## src/rtl/alu_arbiter.sv

```systemverilog
// alu_arbiter
// -----------------------------------------------------------------------------
// Shares one combinational ALU between two requesters. Each requester presents
// an operation on a valid/ready request channel. The granted operation is
// registered onto the ALU inputs, its result is captured one cycle later, and
// it is returned on that requester's valid/ready response channel.
// Arbitration is round-robin (FIXED_PRIO = 0) or req0-first (FIXED_PRIO = 1).
//
// Ports
//   clk, rst                 clock; synchronous active-high reset
//   reqN_valid / reqN_ready  request handshake for requester N (N = 0, 1)
//   reqN_select, reqN_in_c   ALU opcode and carry/invert input for requester N
//   reqN_x, reqN_y           operands for requester N
//   rspN_valid / rspN_ready  response handshake for requester N
//   rspN_s, rspN_c           captured ALU result and carry-out
//   rspN_zero, rspN_ovf      captured ALU zero and overflow flags
//   alu_select, alu_in_c     registered drive to the shared ALU
//   alu_in_x, alu_in_y       registered operands to the shared ALU
//   alu_out_s, alu_out_c     ALU result and carry-out
//   alu_zero, alu_overflow   ALU flags
// -----------------------------------------------------------------------------
module alu_arbiter #(
    parameter int WIDTH      = 4,
    parameter int FIXED_PRIO = 0
) (
    input  logic             clk,
    input  logic             rst,

    input  logic             req0_valid,
    output logic             req0_ready,
    input  logic [2:0]       req0_select,
    input  logic             req0_in_c,
    input  logic [WIDTH-1:0] req0_x,
    input  logic [WIDTH-1:0] req0_y,

    input  logic             req1_valid,
    output logic             req1_ready,
    input  logic [2:0]       req1_select,
    input  logic             req1_in_c,
    input  logic [WIDTH-1:0] req1_x,
    input  logic [WIDTH-1:0] req1_y,

    output logic             rsp0_valid,
    input  logic             rsp0_ready,
    output logic [WIDTH-1:0] rsp0_s,
    output logic             rsp0_c,
    output logic             rsp0_zero,
    output logic             rsp0_ovf,

    output logic             rsp1_valid,
    input  logic             rsp1_ready,
    output logic [WIDTH-1:0] rsp1_s,
    output logic             rsp1_c,
    output logic             rsp1_zero,
    output logic             rsp1_ovf,

    output logic [2:0]       alu_select,
    output logic             alu_in_c,
    output logic [WIDTH-1:0] alu_in_x,
    output logic [WIDTH-1:0] alu_in_y,
    input  logic [WIDTH-1:0] alu_out_s,
    input  logic             alu_out_c,
    input  logic             alu_zero,
    input  logic             alu_overflow
);

    typedef enum logic [1:0] {
        IDLE = 2'd0,
        EXEC = 2'd1,
        RESP = 2'd2
    } state_t;

    state_t state;
    state_t state_next;

    logic owner;     // requester whose operation is in flight
    logic rr_last;   // requester served most recently; the other wins a tie
    logic grant0;
    logic grant1;
    logic accept;
    logic rsp_fire;

    // Grants exist only in IDLE. Gating with rst keeps both ready low while
    // the block is being reset, so no handshake can appear to complete.
    always_comb begin : grant_logic
        // NOTE: every signal written here gets a default first, so no path
        // through the case statement can leave a latch behind.
        grant0 = 1'b0;
        grant1 = 1'b0;
        if (state == IDLE && !rst) begin
            case ({req1_valid, req0_valid})
                2'b01:   grant0 = 1'b1;
                2'b10:   grant1 = 1'b1;
                2'b11: begin
                    if (FIXED_PRIO != 0 || rr_last) grant0 = 1'b1;
                    else                            grant1 = 1'b1;
                end
                default: ;
            endcase
        end
    end

    assign req0_ready = grant0;
    assign req1_ready = grant1;

    // A grant is only ever given to a valid requester, so a grant is an accept.
    assign accept   = grant0 | grant1;
    // Only the owner's response-ready matters; the other channel is ignored.
    assign rsp_fire = (state == RESP) && (owner ? rsp1_ready : rsp0_ready);

    always_comb begin : next_state_logic
        state_next = state;
        case (state)
            IDLE:    if (accept)   state_next = EXEC;
            EXEC:                  state_next = RESP;
            RESP:    if (rsp_fire) state_next = IDLE;
            default:               state_next = IDLE;
        endcase
    end

    always_ff @(posedge clk) begin : state_reg
        // NOTE: sequential state uses non-blocking assignments so every
        // register samples the values that were present before the edge.
        if (rst) state <= IDLE;
        else     state <= state_next;
    end

    always_ff @(posedge clk) begin : datapath_reg
        if (rst) begin
            owner      <= 1'b0;
            rr_last    <= 1'b1;
            alu_select <= 3'd0;
            alu_in_c   <= 1'b0;
            alu_in_x   <= '0;
            alu_in_y   <= '0;
            rsp0_valid <= 1'b0;
            rsp0_s     <= '0;
            rsp0_c     <= 1'b0;
            rsp0_zero  <= 1'b0;
            rsp0_ovf   <= 1'b0;
            rsp1_valid <= 1'b0;
            rsp1_s     <= '0;
            rsp1_c     <= 1'b0;
            rsp1_zero  <= 1'b0;
            rsp1_ovf   <= 1'b0;
        end else begin
            // Operands are latched only on acceptance and then held, so the
            // ALU inputs stay at the last operation between requests.
            if (accept) begin
                owner      <= grant1;
                alu_select <= grant1 ? req1_select : req0_select;
                alu_in_c   <= grant1 ? req1_in_c   : req0_in_c;
                alu_in_x   <= grant1 ? req1_x      : req0_x;
                alu_in_y   <= grant1 ? req1_y      : req0_y;
            end

            // The ALU has had a full cycle of stable inputs by the EXEC edge.
            if (state == EXEC) begin
                if (owner) begin
                    rsp1_valid <= 1'b1;
                    rsp1_s     <= alu_out_s;
                    rsp1_c     <= alu_out_c;
                    rsp1_zero  <= alu_zero;
                    rsp1_ovf   <= alu_overflow;
                end else begin
                    rsp0_valid <= 1'b1;
                    rsp0_s     <= alu_out_s;
                    rsp0_c     <= alu_out_c;
                    rsp0_zero  <= alu_zero;
                    rsp0_ovf   <= alu_overflow;
                end
            end

            if (rsp_fire) begin
                rr_last <= owner;
                if (owner) rsp1_valid <= 1'b0;
                else       rsp0_valid <= 1'b0;
            end
        end
    end

endmodule

```

## config.mk

```make
export PLATFORM = asap7
export DESIGN_NAME = alu_arbiter
export DESIGN_NICKNAME = d
export VERILOG_FILES = /design/src/rtl/alu_arbiter.sv
export SDC_FILE = /design/constraint.sdc
export NUM_CORES = 1
export LEC_CHECK = 0
export BUFFER_PORTS_ARGS = -buffer_cell BUFx2_ASAP7_75t_R
export CORE_ASPECT_RATIO = 2
export CORE_MARGIN = 1
export CORE_UTILIZATION = 55
export CORNER = TC
export DETAILED_ROUTE_END_ITERATION = 10
export GPL_ROUTABILITY_DRIVEN = 0
export PLACE_DENSITY = 0.94
export REMOVE_ABC_BUFFERS = 1
export SLEW_MARGIN = 20
export SYNTH_ARGS = -nofsm -noshare
export SYNTH_HDL_FRONTEND = slang
export SYNTH_SLANG_ARGS = --single-unit
```

## constraint.sdc

```tcl
# times in ps, capacitances in fF
create_clock -name clk -period 370 [get_ports clk]
set_input_delay 74 -clock clk [delete_from_list [all_inputs] [get_ports clk]]
set_output_delay 74 -clock clk [all_outputs]
set_load 5 [all_outputs]
```

== Word-level counts from Yosys, hierarchy flattened ==
Cells that the tools add are included.

* Input bits: 37
* Bits in registers: 32
* Output and inout port bits: 30
* Word-level logic and storage cells: 55

* Reductions and logical operators: 7
* Bitwise logic cells: 2
* Multiplexer cells: 22
* Equal/unequal tests: 7

{| class="wikitable"
|+ Operators by type and width
! operator !! number
|-
| $mux W1 || 14
|-
| $mux W4 || 2
|-
| $eq A2 B2 Y1 const B || 3
|-
| $pmux W2 S3 || 1
|-
| $reduce_and A2 Y1 || 3
|-
| $eq A2 B1 Y1 const B || 2
|-
| $mux W2 || 2
|-
| $ne A2 B2 Y1 const B || 2
|-
| $pmux W1 S2 || 2
|-
| $mux W3 || 1
|-
| $logic_and A1 B1 Y1 || 2
|-
| $logic_not A2 Y1 || 1
|-
| $logic_not A1 Y1 || 1
|-
| $not A1 Y1 || 1
|-
| $or A1 B1 Y1 || 1
|}

== Logic depth before layout (Yosys ltp) ==
Gate-level depths: netlist (run 1).

* Depth after elaboration: 6
* Mapped depth: 6
* Depth with buffers taken out: 4

== Least setup slack after synthesis (run 1) ==
OpenSTA, ideal clock, no wires.

* Path kind: in2out
* From: input rst
* To: output req0_ready
* Data required time: 296.0 ps
* Stages: 4
* Path slack: 90.0 ps
* Data arrival time: 206.0 ps
* Buffers on the path: 2
* Cell sequence: BUFx2 > OR2x2 > BUFx2 > AOI211x1

* Longest elaborated chain between the ends: 3

{| class="wikitable"
|+ Ends and longest elaborated chain
! item !! line !! RTL
|-
| start: declaration || 27 || <nowiki>input logic rst,</nowiki>
|-
| $logic_not A1 Y1 || 90 || <nowiki>if (state == IDLE && !rst) begin</nowiki>
|-
| $logic_and A1 B1 Y1 || 90 ||
|-
| $mux W1 || 90 ||
|-
| end: declaration || 30 || <nowiki>output logic req0_ready,</nowiki>
|}

No other way between the ends.

== Worst setup path after layout (run 1) ==
* From: register state[0]
* To: output req0_ready

* Longest elaborated chain between the ends: 3

{| class="wikitable"
|+ Ends and longest elaborated chain
! item !! line !! RTL
|-
| start: declaration || 73 || <nowiki>state_t state;</nowiki>
|-
| start signal: assignment || 125 || <nowiki>else state <= state_next;</nowiki>
|-
| $logic_not A2 Y1 || 90 ||
|-
| $logic_and A1 B1 Y1 || 90 ||
|-
| $mux W1 || 90 ||
|}

No other way between the ends.

==> results.sh, run 1 <==
export IMPL_track_usage=0.0799
export IMPL_min_from="rst"
export IMPL_worst_pin_slew_ps=147
export IMPL_synth_top_area_cell="DFFHQNx1"
export IMPL_worst_setup_path_end_kind="primary output"
export IMPL_core_area_um2=42.6
export IMPL_rrSetupSlack_ps=106
export IMPL_whs_path_depth=2
export IMPL_synthFlopType="DFFHQNx1"
export IMPL_maxSlewViolCount=0
export IMPL_worstPathCellList="NAND2x2 > OR2x2 > AOI211x1 > BUFx2"
export IMPL_port_buffers=66
export IMPL_start_kind="flop"
export IMPL_crit_type="flop to primary output"
export IMPL_netlist_area_um2=24.1
export IMPL_arrival_ps=268
export IMPL_cts_resized=0
export IMPL_cpMaxStageDelayCell="DFFHQNx1"
export IMPL_reg2reg_from="state[0]$_SDFFE_PP0P_"
export IMPL_viasPerCell=5.80
export IMPL_first_pass_iters=4
export IMPL_yosys_warnings=1
export IMPL_max_clock_freq_mhz=2930
export IMPL_yosys_top_cells_area="DFFHQNx1 (39%), OA211x2 (19%), NAND2x1 (10%), INVx1 (6.3%), AO21x1 (5.4%)"
export IMPL_hold_viol_final=0
export IMPL_num_vias=1897
export IMPL_instances_no_fill=327
export IMPL_setup_violations=0
export IMPL_grt_pass1_wl_um=767
export IMPL_drc=0
export IMPL_reg2regPathDepth=4
export IMPL_design_area_um2=30.7
export IMPL_placed_cell_area_um2=29.7
export IMPL_vdd_ir_drop_max_mv=4.45
export IMPL_syn_inst=199
export IMPL_ys_types=20
export IMPL_drtAntennaViolNets=0
export IMPL_status="finished clean"
export IMPL_drive_above_1_share=0.510
export IMPL_cp_required_ps=296
export IMPL_slew_limit_headroom=0.539
export IMPL_async_flop_share=0
export IMPL_synth_seq_cells=32
export IMPL_grt_max_degree=29
export IMPL_hp_class="primary input to flop"
export IMPL_hold_buffers=0
export IMPL_holdPathEnd="state[1]$_SDFFE_PP0P_"
export IMPL_die_width_um=6.69
export IMPL_drt_iter0_markers=39
export IMPL_cts_max_level=2
export IMPL_cts_setup_buffers=0
export IMPL_drt_wl_total_um=472
export IMPL_cpPeakStageDelay_ps=87
export IMPL_fill_cells=235
export IMPL_clock_sinks=32
export IMPL_area_delta_synth_final_pct=27.4
export IMPL_fp_dieArea_um2=76.0
export IMPL_dr_wl_m3_um=230
export IMPL_wl_m2_um=146
export IMPL_start_util=0.566
export IMPL_synth_top_area_share=0.386
export IMPL_crit_fanout=15
export IMPL_hold_slack_ps=36.8
export IMPL_finalSetupTns_ps=0
export IMPL_wl_per_cell_um=1.44
export IMPL_r2r_end="alu_in_x[1]$_SDFFE_PP0P_"
export IMPL_cts_tree="built"
export IMPL_dp_hpwl_um=362
export IMPL_rows=34
export IMPL_min_period_over_period=0.924
export IMPL_clock_latency_ps=52
export IMPL_grt_pass1_vias=1889
export IMPL_cts_root_buf="BUFx2"
export IMPL_io_pins=67
export IMPL_globalRouteOverflowTotal=0
export IMPL_cts_buffers=5
export IMPL_nets=295
export IMPL_dp_cells=319
export IMPL_clk_pin_slew_ps=33
export IMPL_synth_seq_area_share=0.386
export IMPL_power_density_nw_per_um2=9490
export IMPL_dr_wl_m4_um=52
export IMPL_num_antenna_cells=0
export IMPL_fin_crit_ps=342
export IMPL_cp_startpoint="state[0]$_SDFFE_PP0P_"
export IMPL_fin_worst_skew_ps=4.95
export IMPL_rsz0062_at_grt="false"
export IMPL_die_h_um=11.4
export IMPL_cts_max_path_buffers=2
export IMPL_postSynthAreaPerCell_um2=0.121
export IMPL_drv_cap=0
export IMPL_p_leak_uw=0.0264
routing by layer:
layer	global-route usage	part of all wire
M7	0	0
M6	0	0
M5	0.0510	0.091
M4	0.0309	0.11
M3	0.159	0.49
M2	0.151	0.31
worst max path at each step:
stage / slack, ps / endpoint
floorplan: 90 / req1_ready
global placement: 93 / req0_ready
detailed placement: 92 / req0_ready
CTS: 27 / req0_ready
global route: 17 / req0_ready
finish: 28 / req0_ready
layout make-up:
type	instances	area, um2	share of cell area
clock inverter	1	0.0729	0.00237
multi-input combinational	117	11.9	0.388
clock buffer	7	1.01	0.0327
tap	68	1.98	0.0645
sequential	32	9.33	0.303
inverter	35	1.53	0.0498
timing repair buffer	67	4.90	0.159
critical path, delay by kind of cell (launching register included):
kind	cells	cell delay, ps
DFF	1	87
and+or+nand+nor	2	71
buffers and inverters	1	35
AOI/OAI and AO/OA	1	20
power by group:
part	switching (uW)	total (uW)	internal (uW)
Combinational	41.3	77.1	35.8
Sequential	9.87	125	115
Clock	36.8	89.7	52.8
logic make-up after synthesis:
logic type	after synthesis	synth area share
flops	32	0.386
simple gates	43	0.159
compound gates	74	0.335
buf+inv	50	0.120
synth_stat cells, drive strengths merged (2+ instances only):
library cell and number:
OA21 12, OR3 5, AO21 15, AOI21 3
OA211 40, NAND2 29, OAI21 3, BUF 15
DFFHQN 32, AND2 2, NOR2 3, INV 35
AND3 2
through the flow:
stage	worst slack [ps]	util	total power, uW
6_report	28.2	0.721	292
3_5_place_dp	91.9	0.696	207
5_1_grt	16.8	0.721	300
2_1_floorplan	89.8	-	185
3_3_place_gp	93.2	0.696	206
4_1_cts	27.3	0.721	293
layout by cell type, fill, tap and decap left out:
cell and count:
DFFHQNx1 32, AND2x2 2, AND3x1 2, OR2x2 1, NAND2x1 28, BUFx10 1
BUFx24 1, OA21x2 12, NAND2x2 1, INVx3 1, NOR2x1 3, BUFx2 71
OR3x2 1, OR4x1 1, AOI21x1 3, OAI21x1 3, INVx1 35, OR3x1 4
AO21x1 15, OA211x2 40, AOI211x1 1, BUFx3 1
Power figures use the tool's default switching activity.
==> inputs of run 2 (changes only) <==
--- a/config.mk
+++ b/config.mk
@@ -13,6 +13,7 @@
 export DETAILED_ROUTE_END_ITERATION = 10
 export GPL_ROUTABILITY_DRIVEN = 0
 export PLACE_DENSITY = 0.94
+export RECOVER_POWER = 25
 export REMOVE_ABC_BUFFERS = 1
 export SLEW_MARGIN = 20
 export SYNTH_ARGS = -nofsm -noshare
==> run 2 against run 1 <==
Non-clock buffer count stayed put. Maximum frequency hardly changed. Clock skew hardly changed. First-iteration DRC count stayed put. Largest cell class unchanged. Flip-flop and latch count stayed put. Count of clock-buffer cells in the layout stayed put.
==> results.sh, run 2 (synthesized netlist as in run 1, its figures left out) <==
export IMPL_mostFrequentLayoutCells="BUFx2 (72), OA211x2 (40), INVx1 (35)"
export IMPL_reg2reg_from="state[0]$_SDFFE_PP0P_"
export IMPL_clock_sinks=32
export IMPL_port_buffers=66
export IMPL_grt_pass1_vias=1889
export IMPL_reg2regPathDepth=4
export IMPL_num_vias=1899
export IMPL_cts_root_buf="BUFx2"
export IMPL_core_area_um2=42.6
export IMPL_crit_fanout=15
export IMPL_maxSlewViolCount=0
export IMPL_cts_max_level=2
export IMPL_setup_violations=0
export IMPL_first_pass_iters=4
export IMPL_rrSetupSlack_ps=70
export IMPL_cp_required_ps=296
export IMPL_hold_buffers=0
export IMPL_worstPathCellList="NAND2x2 > OR2x2 > AOI211x1 > BUFx2"
export IMPL_final_common_cell="BUFx2"
export IMPL_min_period_over_period=0.923
export IMPL_io_pins=67
export IMPL_dp_hpwl_um=362
export IMPL_drt_wl_total_um=472
export IMPL_fp_dieArea_um2=76.0
export IMPL_drive_above_1_share=0.506
export IMPL_cts_setup_buffers=0
export IMPL_dr_wl_m4_um=52
export IMPL_nets=295
export IMPL_start_kind="flop"
export IMPL_die_h_um=11.4
export IMPL_vdd_ir_drop_max_mv=4.46
export IMPL_hold_viol_final=0
export IMPL_drc=0
export IMPL_cts_resized=0
export IMPL_fin_worst_skew_ps=4.95
export IMPL_rsz0062_at_grt="false"
export IMPL_cts_max_path_buffers=2
export IMPL_wl_m2_um=146
export IMPL_slew_limit_headroom=0.340
export IMPL_rows=34
export IMPL_clock_latency_ps=52
export IMPL_arrival_ps=268
export IMPL_drv_cap=0
export IMPL_grt_pass1_wl_um=767
export IMPL_cpMaxStageDelayCell="DFFHQNx1"
export IMPL_max_clock_freq_mhz=2930
export IMPL_clk_pin_slew_ps=33
export IMPL_dr_wl_m3_um=230
export IMPL_worst_setup_path_end_kind="primary output"
export IMPL_p_leak_uw=0.0263
export IMPL_r2r_end="alu_in_x[1]$_SDFFE_PP0P_"
export IMPL_crit_type="flop to primary output"
export IMPL_fin_crit_ps=342
export IMPL_drt_iter0_markers=39
export IMPL_whs_path_depth=2
export IMPL_viasPerCell=5.81
export IMPL_cts_buffers=5
export IMPL_num_antenna_cells=0
export IMPL_grt_max_degree=29
export IMPL_power_uw=292
export IMPL_endpoint="req0_ready"
export IMPL_worst_pin_slew_ps=211
export IMPL_track_usage=0.0799
export IMPL_finalSetupTns_ps=0
export IMPL_fill_cells=236
export IMPL_drtAntennaViolNets=0
export IMPL_start_util=0.566
export IMPL_area_delta_synth_final_pct=27.2
export IMPL_cp_startpoint="state[0]$_SDFFE_PP0P_"
export IMPL_cts_tree="built"
export IMPL_hp_class="primary input to flop"
export IMPL_wl_per_cell_um=1.44
export IMPL_globalRouteOverflowTotal=0
export IMPL_status="finished clean"
export IMPL_die_width_um=6.69
export IMPL_power_density_nw_per_um2=9510
export IMPL_cpPeakStageDelay_ps=87
[run 2: cell count changes in the layout (fill, tap and decap cells not counted)]
cell,previous run,this run
BUFx2,71,72
BUFx3,1,0
OR3x1,4,5
OR3x2,1,0
[run 2: how the worst min path moves through the flow]
| stage | endpoint | from | slack, ps |
|---|---|---|---|
| 3_5_place_dp | rsp0_valid$_SDFF_PP0_ | rsp0_valid$_SDFF_PP0_ | 81 |
| 4_1_cts | state[1]$_SDFFE_PP0P_ | rst | 35 |
| 5_1_grt | state[1]$_SDFFE_PP0P_ | rst | 34 |
| 6_report | state[1]$_SDFFE_PP0P_ | rst | 37 |
| 3_3_place_gp | rsp0_valid$_SDFF_PP0_ | rsp0_valid$_SDFF_PP0_ | 81 |
| 2_1_floorplan | state[1]$_SDFFE_PP0P_ | rst | 69 |
[run 2: power breakdown]
group | internal [uW] | switching, uW | total (uW) | leakage, uW
logic | 36.2 | 41.3 | 77.5 | 0.0177
registers | 115 | 9.87 | 125 | 0.00715
clock network | 52.8 | 36.8 | 89.7 | 0.00144
total | 204 | 88.0 | 292 | 0.0263
[run 2: critical path: cells and delay by family (launching register included)]
kind | cells | cell delay (ps)
and+or+nand+nor | 2 | 71
AOI/OAI and AO/OA | 1 | 20
DFF | 1 | 87
buffers and inverters | 1 | 35
[run 2: routing by layer]
layer / global-route usage / part of all wire / vias up
M7: 0 / 0 / -
M6: 0 / 0 / 0
M5: 0.0510 / 0.091 / 0
M4: 0.0309 / 0.11 / 46
M3: 0.159 / 0.49 / 136
M2: 0.151 / 0.31 / 929
M1: - / - / 788
[run 2: final cells by class]
class,instances,area [um2],area share
Timing Repair Buffer,67,4.88,0.159
Tap cell,68,1.98,0.0645
Inverter,35,1.53,0.0498
Clock inverter,1,0.0729,0.00237
Clock buffer,7,1.01,0.0327
Sequential cell,32,9.33,0.304
Multi-Input combinational cell,117,11.9,0.388
[run 2: stage by stage]
step	setup slack (ps)	std cells	util	hold slack [ps]	area [um2]
3_3_place_gp	93.2	319	0.696	81.4	29.7
3_5_place_dp	91.9	319	0.696	81.4	29.7
5_1_grt	16.7	327	0.721	34.0	30.7
2_1_floorplan	89.8	184	-	68.7	22.8
4_1_cts	27.3	327	0.721	35.3	30.7
6_report	28.3	327	0.721	36.8	30.7
==> inputs of run 3 (changes only) <==
==> constraint.sdc (replaced) <==
# times in ps, capacitances in fF
create_clock -name clk -period 370 [get_ports clk]
set_input_delay 55.5 -clock clk [delete_from_list [all_inputs] [get_ports clk]]
set_output_delay 55.5 -clock clk [all_outputs]
set_load 5 [all_outputs]
==> run 3 against run 2 <==
First-iteration DRC count is 110% higher. Worst setup slack better by 16 ps. Critical path depth unchanged. Non-clock buffer count is 1 higher. Total power is 8.3% lower. Largest power group unchanged. Die area unchanged. Sequential share of layout area grew 0.25 points. Critical path type unchanged. Count of clock-buffer cells in the layout unchanged. Largest cell class unchanged. Critical endpoint unchanged.
==> results.sh, run 3 (synthesized netlist as in run 1, its figures left out) <==
export IMPL_status="finished clean"
export IMPL_viasPerCell=5.91
export IMPL_die_width_um=6.69
export IMPL_worst_pin_slew_ps=146
export IMPL_slew_limit_headroom=0.543
export IMPL_cts_max_path_buffers=2
export IMPL_power_frac_seq=0.461
export IMPL_start_kind="flop"
export IMPL_drt_iter0_markers=82
export IMPL_port_buffers=66
export IMPL_worst_setup_path_end_kind="primary output"
export IMPL_min_period_over_period=0.881
export IMPL_fin_crit_ps=326
export IMPL_die_h_um=11.4
export IMPL_drive_above_1_share=0.512
export IMPL_cts_max_level=2
export IMPL_arrival_ps=271
export IMPL_globalRouteOverflowTotal=0
export IMPL_wl_m2_um=153
export IMPL_p_switching_uw=87.7
export IMPL_core_area_um2=42.6
export IMPL_swShare=0.327
export IMPL_grt_max_degree=29
export IMPL_cts_buffers=5
export IMPL_p_clk_frac=0.241
export IMPL_comb_power_share=0.298
export IMPL_max_clock_freq_mhz=3070
export IMPL_wl_per_cell_um=1.51
export IMPL_maxSlewViolCount=0
export IMPL_hold_buffers=0
export IMPL_start_util=0.566
export IMPL_internal_power_uw=180
export IMPL_setup_violations=0
export IMPL_hold_viol_final=0
export IMPL_dr_wl_m3_um=253
export IMPL_p_leak_uw=0.0259
export IMPL_area_delta_synth_final_pct=26.2
export IMPL_rsz0062_at_grt="false"
export IMPL_finalSetupTns_ps=0
export IMPL_clock_latency_ps=51
export IMPL_pre_cts_ws_ps=107
export IMPL_cts_resized=0
export IMPL_mostFrequentLayoutCells="BUFx2 (72), OA211x2 (40), INVx1 (35)"
export IMPL_cpPeakStageDelay_ps=88
export IMPL_cp_buffers_inverters=1
export IMPL_cp_required_ps=315
export IMPL_drv_cap=0
export IMPL_fp_dieArea_um2=76.0
export IMPL_crit_type="flop to primary output"
export IMPL_grt_pass1_wl_um=809
export IMPL_cts_setup_buffers=0
export IMPL_worstPathCellList="NAND2x2 > OR2x2 > AOI211x1 > BUFx2"
export IMPL_crit_family="flip-flops"
export IMPL_grt_pass1_vias=1911
export IMPL_fin_ws_ps=43.9
export IMPL_dr_wl_m4_um=47
export IMPL_cts_root_buf="BUFx2"
export IMPL_final_common_cell="BUFx2"
export IMPL_power_density_nw_per_um2=8790
export IMPL_track_usage=0.0838
export IMPL_io_pins=67
export IMPL_cpMaxStageDelayCell="DFFHQNx1"
export IMPL_dp_hpwl_um=383
export IMPL_nets=296
export IMPL_drtAntennaViolNets=0
export IMPL_crit_fanout=15
export IMPL_hp_class="primary input to flop"
export IMPL_rows=34
export IMPL_cts_tree="built"
export IMPL_clk_pin_slew_ps=32
export IMPL_num_antenna_cells=0
export IMPL_clock_sinks=32
export IMPL_num_vias=1937
export IMPL_drt_wl_total_um=496
export IMPL_fin_worst_skew_ps=4.35
export IMPL_fill_cells=230
export IMPL_final_core_util=0.715
export IMPL_drc=0
export IMPL_vdd_ir_drop_max_mv=3.84
export IMPL_first_pass_iters=2
==> run 3: cell type report <==
cell class                      instances  area [um2]  share of cell area
Tap cell                               68        1.98              0.0651
Multi-Input combinational cell        117        11.9               0.391
Clock inverter                          1      0.0729             0.00239
Sequential cell                        32        9.33               0.306
Timing Repair Buffer                   68        4.99               0.164
Clock buffer                            7       0.642              0.0211
Inverter                               35        1.53              0.0502
==> run 3: worst register-to-register path, stage by stage, from the launching register on <==
cell,delay [ps]
DFFHQNx1,91
NAND2x2,20
OR3x2,77
AO21x1,39
OA211x2,31
==> run 3: stage by stage <==
step	cells	total power (uW)	hold WS (ps)	area (um2)
2_1_floorplan	184	185	50.2	22.8
3_3_place_gp	320	207	78.5	29.8
3_5_place_dp	320	208	79.7	29.8
4_1_cts	328	268	18.4	30.5
5_1_grt	328	275	17.1	30.5
6_report	328	268	19.8	30.5
==> run 3: path summary, 6_finish.rpt <==
check,from,to,slack [ps],cells past startpoint
worst min-delay path,rst,state[1]$_SDFFE_PP0P_,20,2
worst max-delay path,state[0]$_SDFFE_PP0P_,req0_ready,44,4
worst min register to register,rsp1_valid$_SDFF_PP0_,rsp1_valid$_SDFF_PP0_,81,2
worst max register to register,state[0]$_SDFFE_PP0P_,alu_in_y[1]$_SDFFE_PP0P_,108,4
==> run 3: per-layer routing <==
metal | share of wire | vias up | global-route usage
M6 | 0 | 0 | 0
M1 | - | 790 | -
M7 | 0 | - | 0
M4 | 0.095 | 45 | 0.0326
M5 | 0.087 | 0 | 0.0465
M2 | 0.31 | 982 | 0.155
M3 | 0.51 | 120 | 0.174
==> run 3: power by group through the flow <==
stage	logic, uW	clock network [uW]	registers [uW]
final	79.8	64.7	123
after global routing	83.2	67.3	124
after CTS	80.0	64.9	124
after detailed placement	79.7	0	128
after global placement	78.8	0	128
after floorplan	56.3	0	128
